==> src/rtl/io_uart_ctrl.sv <==
// io_uart_ctrl: bridges io_core byte-sized requests to a UART byte stream.
// Ports: io_* request/accept/done handshake and data; uart_rx_* in
//   (buffered in an RX_DEPTH byte FIFO), uart_tx_* out (valid/ready);
//   rx_overflow is a sticky flag for a dropped received byte.
module io_uart_ctrl #(
  parameter int RX_DEPTH = 16
) (
  input  logic        clk,
  input  logic        rst,
  input  logic        io_order,
  output logic        io_accepted,
  output logic        io_done,
  input  logic        io_write_flag,
  input  logic [1:0]  io_size,
  input  logic [31:0] io_o_data,
  output logic [31:0] io_i_data,
  input  logic        uart_rx_valid,
  input  logic [7:0]  uart_rx_data,
  output logic        uart_tx_valid,
  output logic [7:0]  uart_tx_data,
  input  logic        uart_tx_ready,
  output logic        rx_overflow
);

  localparam int AW = (RX_DEPTH > 1) ? $clog2(RX_DEPTH) : 1;
  localparam logic [AW:0] FULL_CNT = (AW+1)'(RX_DEPTH);

  typedef enum logic [1:0] {
    S_IDLE,
    S_TX,
    S_RX,
    S_DONE
  } state_t;

  state_t r_state;
  state_t w_next;

  logic [31:0]   r_wdata;
  logic [31:0]   r_rdata;
  logic [1:0]    r_last;
  logic [1:0]    r_idx;
  logic [7:0]    r_mem [RX_DEPTH];
  logic [AW-1:0] r_wptr;
  logic [AW-1:0] r_rptr;
  logic [AW:0]   r_count;
  logic          r_ovf;

  logic       w_empty;
  logic       w_full;
  logic       w_push;
  logic       w_pop;
  logic       w_drop;
  logic       w_tx_fire;
  logic [7:0] w_pop_byte;

  assign w_empty    = (r_count == '0);
  assign w_full     = (r_count == FULL_CNT);
  assign w_pop      = (r_state == S_RX) && !w_empty;
  // A pop in the same cycle frees the slot, so a full FIFO still accepts.
  assign w_push     = uart_rx_valid && !rst && (!w_full || w_pop);
  assign w_drop     = uart_rx_valid && w_full && !w_pop;
  assign w_tx_fire  = uart_tx_valid && uart_tx_ready;
  assign w_pop_byte = r_mem[r_rptr];

  assign io_i_data    = r_rdata;
  assign rx_overflow  = r_ovf;
  // r_wdata shifts right per sent byte, so the current byte is always [7:0].
  assign uart_tx_data = uart_tx_valid ? r_wdata[7:0] : 8'h00;

  always_ff @(posedge clk or posedge rst) begin
    if (rst) r_state <= S_IDLE;
    else     r_state <= w_next;
  end

  always_comb begin
    w_next        = r_state;
    io_accepted   = 1'b0;
    io_done       = 1'b0;
    uart_tx_valid = 1'b0;
    unique case (r_state)
      S_IDLE: begin
        if (io_order && !rst) begin
          io_accepted = 1'b1;
          w_next      = io_write_flag ? S_TX : S_RX;
        end
      end
      S_TX: begin
        uart_tx_valid = 1'b1;
        if (uart_tx_ready && (r_idx == r_last)) w_next = S_DONE;
      end
      S_RX: begin
        if (!w_empty && (r_idx == r_last)) w_next = S_DONE;
      end
      S_DONE: begin
        io_done = 1'b1;
        w_next  = S_IDLE;
      end
      default: w_next = S_IDLE;
    endcase
  end

  always_ff @(posedge clk or posedge rst) begin
    if (rst) begin
      r_wdata <= '0;
      r_rdata <= '0;
      r_last  <= '0;
      r_idx   <= '0;
    end else if (io_accepted) begin
      r_wdata <= io_o_data;
      r_idx   <= '0;
      unique case (io_size)
        2'd0:    r_last <= 2'd0;
        2'd1:    r_last <= 2'd1;
        default: r_last <= 2'd3;
      endcase
      if (!io_write_flag) r_rdata <= '0;
    end else if (w_tx_fire) begin
      r_wdata <= r_wdata >> 8;
      r_idx   <= r_idx + 2'd1;
    end else if (w_pop) begin
      r_rdata[{r_idx, 3'b000} +: 8] <= w_pop_byte;
      r_idx <= r_idx + 2'd1;
    end
  end

  always_ff @(posedge clk or posedge rst) begin
    if (rst) begin
      r_wptr  <= '0;
      r_rptr  <= '0;
      r_count <= '0;
      r_ovf   <= 1'b0;
    end else begin
      if (w_push) r_wptr <= r_wptr + 1'b1;
      if (w_pop)  r_rptr <= r_rptr + 1'b1;
      if (w_push && !w_pop)      r_count <= r_count + 1'b1;
      else if (!w_push && w_pop) r_count <= r_count - 1'b1;
      if (w_drop) r_ovf <= 1'b1;
    end
  end

  // Storage needs no reset: occupancy alone decides what is readable.
  always_ff @(posedge clk) begin
    if (w_push) r_mem[r_wptr] <= uart_rx_data;
  end

endmodule
==> config.mk <==
export PLATFORM = ihp-sg13g2
export DESIGN_NAME = io_uart_ctrl
export DESIGN_NICKNAME = d
export VERILOG_FILES = /design/src/rtl/io_uart_ctrl.sv
export SDC_FILE = /design/constraint.sdc
export NUM_CORES = 1
export LEC_CHECK = 0
export BUFFER_PORTS_ARGS = -buffer_cell sg13g2_buf_2
export CAP_MARGIN = 25
export CORE_MARGIN = 20
export CORE_UTILIZATION = 35
export DETAILED_ROUTE_END_ITERATION = 8
export PLACE_DENSITY = 0.53
export SETUP_SLACK_MARGIN = 0.2
export SYNTH_ARGS = -nofsm -noshare
export SYNTH_HDL_FRONTEND = slang
export SYNTH_SLANG_ARGS = --single-unit
export TNS_END_PERCENT = 10
==> constraint.sdc <==
create_clock -name clk -period 2.9 [get_ports clk]
set_input_delay 0.58 -clock clk [delete_from_list [all_inputs] [get_ports clk]]
set_output_delay 0.58 -clock clk [all_outputs]
set_load 0.05 [all_outputs]
==> summary.md, run 1 <==
| Metric | Value |
|---|---|
| Layout cell share with drive strength beyond 1 | `approximately 14%` |
| # Post-CTS Setup Buffers | `0` |
| Max Cap Viol | `0` |
| Initial Util | `35.9%` |
| Peak VDD IR | `roughly 7 mV` |
| Reg-to-reg endpoint | `r_mem[13][2]` |
| Crit path to | `r_mem[13][2]` |
| TritonCTS Buffers | `32` |
| Synth-to-Final Area Change | `16.6%` |
| Worst slew pin tran | `635 ps` |
| GRT Total Usage | `just under 6%` |
| Synth area leader | `dfrbpq_1` |
| Clk_skew | `approximately 6.5 ps` |
| Outcome | `finished clean` |
| Max-fanout violation count | `0` |
| Metal3 wire length | `15.8 mm` |
| Row count | `58` |
| Die Span Y | `~260 um` |
| Tot Pwr | `11.2 mW` |
| Detailed Routing Iterations Pass 1 | `4` |
| Flops & latches, synth | `between 200 and 250` |
| Endpoint class of the critical path | `flip-flop` |
| Ratio of final minimum period to clock period | `64.0%` |
| Crit path launch type | `flip-flop` |
| Vias in the first global route | `6721` |
| # diodes | `0` |
| Pin count of the biggest net entering global routing | `9` |
| Nets | `about 1100` |
| Slew Limit Fails | `0` |
| Die area | `70100 um^2` |
| Critical Path RT | `3080 ps` |
| Clk slew on worst S/H paths | `30 ps` |
| Synth unique cells | `33` |
| CTS root buf | `buf_8` |
| Top cell type's share of synthesized area | `58.7%` |
| Die X | `265 um` |
| DR iter-0 viols | `160` |
| WP data arrival | `roughly 2000 ps` |
| Core Box Area | `49300 um^2` |
| Remaining antenna violation count | `0` |
| Port-buffer cells | `91` |
| Start point of the critical path | `r_state[1]` |
| Clk buf depth | `3` |
| Detailed-route DRC error count | `0` |
| Count of final hold-check violations | `0` |
| CP Class | `reg -> reg` |
| Mapped cell area | `between 15000 and 20000 um^2` |
| Antenna violations before repair | `0` |
| Post-CTS sizing | `0` |
| Worst-Skew Late Latency | `300 ps` |
| Congestion Overflow GR | `0` |
| Placer congestion estimate | `0.461` |
| # fillers | `2916` |
| Commonest cells after routing, fill and taps aside | `dfrbpq_1 (212), mux2_1 (144), tiehi (128)` |
| Commonest non-fill, non-tap cell in the layout | `dfrbpq_1` |
| IO Pins | `92` |
| Worst Hold Class | `reg -> reg` |
| Power Dens Cells | `544 nW/um^2` |
| Drt wl/cell | `30.6 um` |
| Max frequency | `538 MHz` |
| First-pass GRT wire length | `47.8 mm` |
| Via count | `6088` |
| Taps Inserted | `0` |
| WL Metal2 | `15.3 mm` |
| Final Routed Wirelength | `31.3 mm` |
| Synth top area cells | `dfrbpq_1 (59%), mux2_1 (15%), mux4_1 (6.0%)` |
| Final WS setup | `1040 ps` |
| Reg2Reg Depth | `5` |
| Synthesis Warnings | `1` |
| P_leak | `1910 nW` |
| Worst hold start | `io_i_data[18]` |
| TNS Setup | `0 ps` |
| Top sig layer | `Metal4` |
| Max H-tree Level | `2` |
| Hold WS | `278 ps` |
| CTS hold repair buffers | `0` |
| Detail Route Metal4 WL | `188 um` |
| Setup WS pre-CTS | `790 ps` |
| Setup-failing EPs final | `0` |
| RSZ-0062 raised after global routing | `false` |
| CTS tree | `done` |
| Final HPWL DP | `23.2 mm` |
| CTS Sinks | `212` |
| Cells after synthesis | `just under 800` |
| Vias per inst | `5.95` |
| Reg2Reg Setup Slack | `1040 ps` |
| Worst r2r src | `r_state[1]` |
| Seq/Total Area, Yosys | `58.7%` |
| Final Critical Period | `1860 ps` |
| Syn_area_per_cell | `22.7 um^2` |
| Maximum fanout along the worst path | `8` |
| Normalized max-slew margin | `approximately 75%` |
stage by stage:
step | utilization [%] | cells | cell area [um^2]
global placement | 39.0 | 989 | 19200
global route | 41.9 | 1023 | 20600
detailed placement | 39.0 | 989 | 19200
CTS | 41.9 | 1023 | 20600
floorplan | - | 908 | 18600
finish | 41.9 | 1023 | 20600
Yosys cell counts, drive strengths merged:
cell type	n
nand3	7
dfrbpq	212
mux2	144
nor3	6
xor2	4
or2	3
nor4	4
o21ai	50
tiehi	1
a21oi	29
nand2	96
nor2b	19
nor2	16
a22oi	27
a221oi	1
inv	14
xnor2	9
a21o	2
buf	72
nand2b	8
or3	2
or4	1
mux4	28
nand4	1
and3	3
and2	22
power breakdown:
part,switching [mW],total (mW),internal [mW]
Combinational,1.37,2.80,1.44
Sequential,0.468,6.04,5.58
Clock,0.838,2.36,1.52
Total,2.67,11.2,8.54
cell type report:
cell class | instances | area (um^2) | area share [%]
inverter | 14 | 79.8 | 0.387
clock buffer | 33 | 1390 | 6.73
clock inverter | 1 | 10.9 | 0.0528
tie | 128 | 929 | 4.50
sequential | 212 | 10400 | 50.3
multi-input combinational | 482 | 6540 | 31.7
timing repair buffer | 153 | 1290 | 6.26
how the worst min path moves through the flow:
stage,to,slack [ps],cells after the start
6_report,io_i_data[18],280,2
3_5_place_dp,io_i_data[18],270,2
5_1_grt,io_i_data[20],300,2
4_1_cts,io_i_data[17],280,2
3_3_place_gp,io_i_data[18],270,2
2_1_floorplan,r_wdata[0],260,2
kinds of logic (layout without fill, tap and decap cells):
group                     Yosys count  in the layout  synth area share [%]
DFF                               212            212                  58.7
and+or+nand+nor                   188            188                  9.03
muxes                             172            172                  20.8
AOI/OAI and AO/OA                 109            109                  6.09
buffers and inverters              86            201                  4.28
xor gates and xnor gates           13             13                  1.07
other                               1            128                0.0410
flip-flops by register name, indices dropped and copies added, names as in the netlist:
name	count
r_mem	128
rx_overflow	1
r_last	2
r_wdata	32
r_rptr	4
io_i_data	32
r_count	5
r_state	2
r_idx	2
r_wptr	4
critical path, stage by stage, from the launching register on:
cell,delay [ps]
dfrbpq_1,250
nand2b_1,200
and3_1,250
nor3_2,210
nand3_1,570
mux2_1,250
per-layer routing:
layer   GRT usage, %  vias up
Metal3          10.6       21
Metal4             0        0
Metal1             -     3278
Metal5             0        -
Metal2          13.1     2789
(Power assumes the default switching activity.)
==> run 2, diff against run 1 <==
- PLACE_DENSITY: 0.53 -> 0.51
- clock period: 2.9 -> 1.89 ns (I/O delays scaled with it)
==> run 2 against run 1 <==
Effect of this change:
- sequential share of layout area decreased by 0.54 points
- worst setup slack got worse by 740 ps
- clock skew about the same
- flip-flop and latch count unchanged
- critical path type is now reg -> out
- total power increased by 54%
- utilization grew 0.45 points
==> summary.md, run 2 (synthesis gave the netlist of run 1 again) <==
| Metric | Value |
|---|---|
| Switch Pwr | `4.13 mW` |
| Row count | `58` |
| CP Class | `reg -> out` |
| Final Routed Wirelength | `31.6 mm` |
| First-pass GRT wire length | `between 40 and 50 mm` |
| TritonCTS Buffers | `32` |
| WHS Endpoint | `r_wdata[10]` |
| Worst path slowest cell | `dfrbpq_1` |
| Count of final hold-check violations | `0` |
| Layout cell share with drive strength beyond 1 | `14.8%` |
| Routing usage on Metal2 | `roughly an eighth` |
| DR iter-0 viols | `209` |
| Outcome | `finished clean` |
| Placer congestion estimate | `approximately 0.46` |
| Worst r2r src | `r_state[1]` |
| GR Util Metal4 | `0%` |
| Max-fanout violation count | `0` |
| CTS root buf | `buf_8` |
| Pin count of the biggest net entering global routing | `9` |
| Power Dens Cells | `829 nW/um^2` |
| CTS hold repair buffers | `0` |
| Congestion Overflow GR | `0` |
| Max frequency | `631 MHz` |
| Clk slew on worst S/H paths | `30 ps` |
| WP data arrival | `1210 ps` |
| Worst-Skew Late Latency | `300 ps` |
| CTS tree | `done` |
| Worst hold start | `io_o_data[10]` |
| Commonest non-fill, non-tap cell in the layout | `dfrbpq_1` |
| Clk buf depth | `3` |
| Vias in the first global route | `about 7000` |
| P_leak | `1900 nW` |
| Critical-path cell list | `or2_1 > or3_1 > inv_2 > buf_2` |
| Initial Util | `a little over a third` |
| Peak VDD IR | `6.69 mV` |
| Core Box Area | `between 40000 and 50000 um^2` |
| Reg-to-reg endpoint | `r_mem[14][5]` |
| Crit path launch type | `flip-flop` |
| GRT Total Usage | `5.90%` |
| Commonest cells after routing, fill and taps aside | `dfrbpq_1 (212), mux2_1 (144), tiehi (128)` |
| Clk_skew | `6.10 ps` |
| Detailed Routing Iterations Pass 1 | `4` |
| Metal3 Use GR | `10.6%` |
| Reg2Reg Depth | `6` |
| Reg2Reg Setup Slack | `roughly 310 ps` |
| Combinational share of power | `25.5%` |
| Net Sw Frac | `23.9%` |
| Die Span Y | `265 um` |
| Vias per inst | `5.91` |
| Remaining antenna violation count | `0` |
| Worst slew pin tran | `about 370 ps` |
| Normalized max-slew margin | `85.1%` |
| Worst stage delay on the critical path | `230 ps` |
| Start point of the critical path | `r_state[1]` |
| Top reg by flops | `r_mem` |
| Endpoint class of the critical path | `output pin` |
| CTS Sinks | `212` |
| Max Cap Viol | `0` |
| Clock share of power | `around a fifth` |
| Final HPWL DP | `23.9 mm` |
| Drt wl/cell | `a little over 30 um` |
| Synth-to-Final Area Change | `17.9%` |
| Ratio of final minimum period to clock period | `83.9%` |
| Worst Hold Class | `in -> reg` |
| Final Critical Period | `1590 ps` |
| P_int | `about 13 mW` |
| Hold WS | `239 ps` |
| IO Pins | `92` |
| Critical Path RT | `1510 ps` |
| RSZ-0062 raised after global routing | `true` |
| Via count | `6191` |
| Setup-failing EPs final | `0` |
| Detailed-route DRC error count | `0` |
| Max reg flops | `around 130` |
| Nets | `1095` |
| Max H-tree Level | `2` |
| # diodes | `0` |
| Die X | `265 um` |
| Taps Inserted | `0` |
| TNS Setup | `0 ps` |
| Port-buffer cells | `91` |
| # fillers | `2915` |
| Die area | `around 70000 um^2` |
| Antenna violations before repair | `0` |
| Busiest grt layer | `Metal2` |
| Hold Path Stages | `3` |
| Area occupied by multi-input gates | `6550 um^2` |
| Reg area | `a little over 10000 um^2` |
| Slew Limit Fails | `0` |
| Seq pwr share | `a little over half` |
| Maximum fanout along the worst path | `8` |
## run 2: routing by layer
layer | vias to the layer above | wire (um)
Metal5 | - | 0
Metal4 | 0 | 130
Metal3 | 40 | 15800
Metal2 | 2818 | 15700
Metal1 | 3333 | -
## run 2: final cells by class
class	count	area share [%]
Timing Repair Buffer	177	7.23
Inverter	14	0.400
Multi-Input combinational cell	482	31.4
Tie cell	128	4.46
Clock inverter	1	0.0522
Clock buffer	33	6.66
Sequential cell	212	49.8
## run 2: repair_timing
item | in CTS | in global routing
setup buffers | 0 | 0
setup endpoints to repair | 0 | 75
resized for setup | 0 | 3
## run 2: worst max path at each step
| stage | end | depth (start not counted) |
|---|---|---|
| floorplan | r_mem[12][0] | 6 |
| global placement | r_mem[13][3] | 7 |
| detailed placement | r_mem[2][5] | 6 |
| CTS | uart_tx_data[3] | 4 |
| global route | r_mem[14][5] | 6 |
| finish | io_accepted | 4 |
## run 2: power by group through the flow
stage	combinational, mW	sequential [mW]	clock, mW
finish	4.41	9.25	3.63
global placement	4.45	9.34	0
CTS	4.50	9.28	3.70
floorplan	3.30	9.29	0
global route	4.84	9.41	3.87
detailed placement	4.47	9.33	0
## run 2: critical path: cells and delay by family (launching register included)
family                 cells  cell delay [ps]
AND/OR/NAND/NOR            2              380
buffers and inverters      2              300
flip-flops                 1              230
## run 2: stage by stage
step	util, %	power, mW	worst slack (ps)	area, um^2	instances
global route	42.3	18.1	126	20900	1047
floorplan	-	12.6	234	18600	908
CTS	42.3	17.5	255	20800	1047
global placement	39.5	13.8	228	19400	1013
finish	42.3	17.3	305	20900	1047
detailed placement	39.5	13.8	206	19400	1013
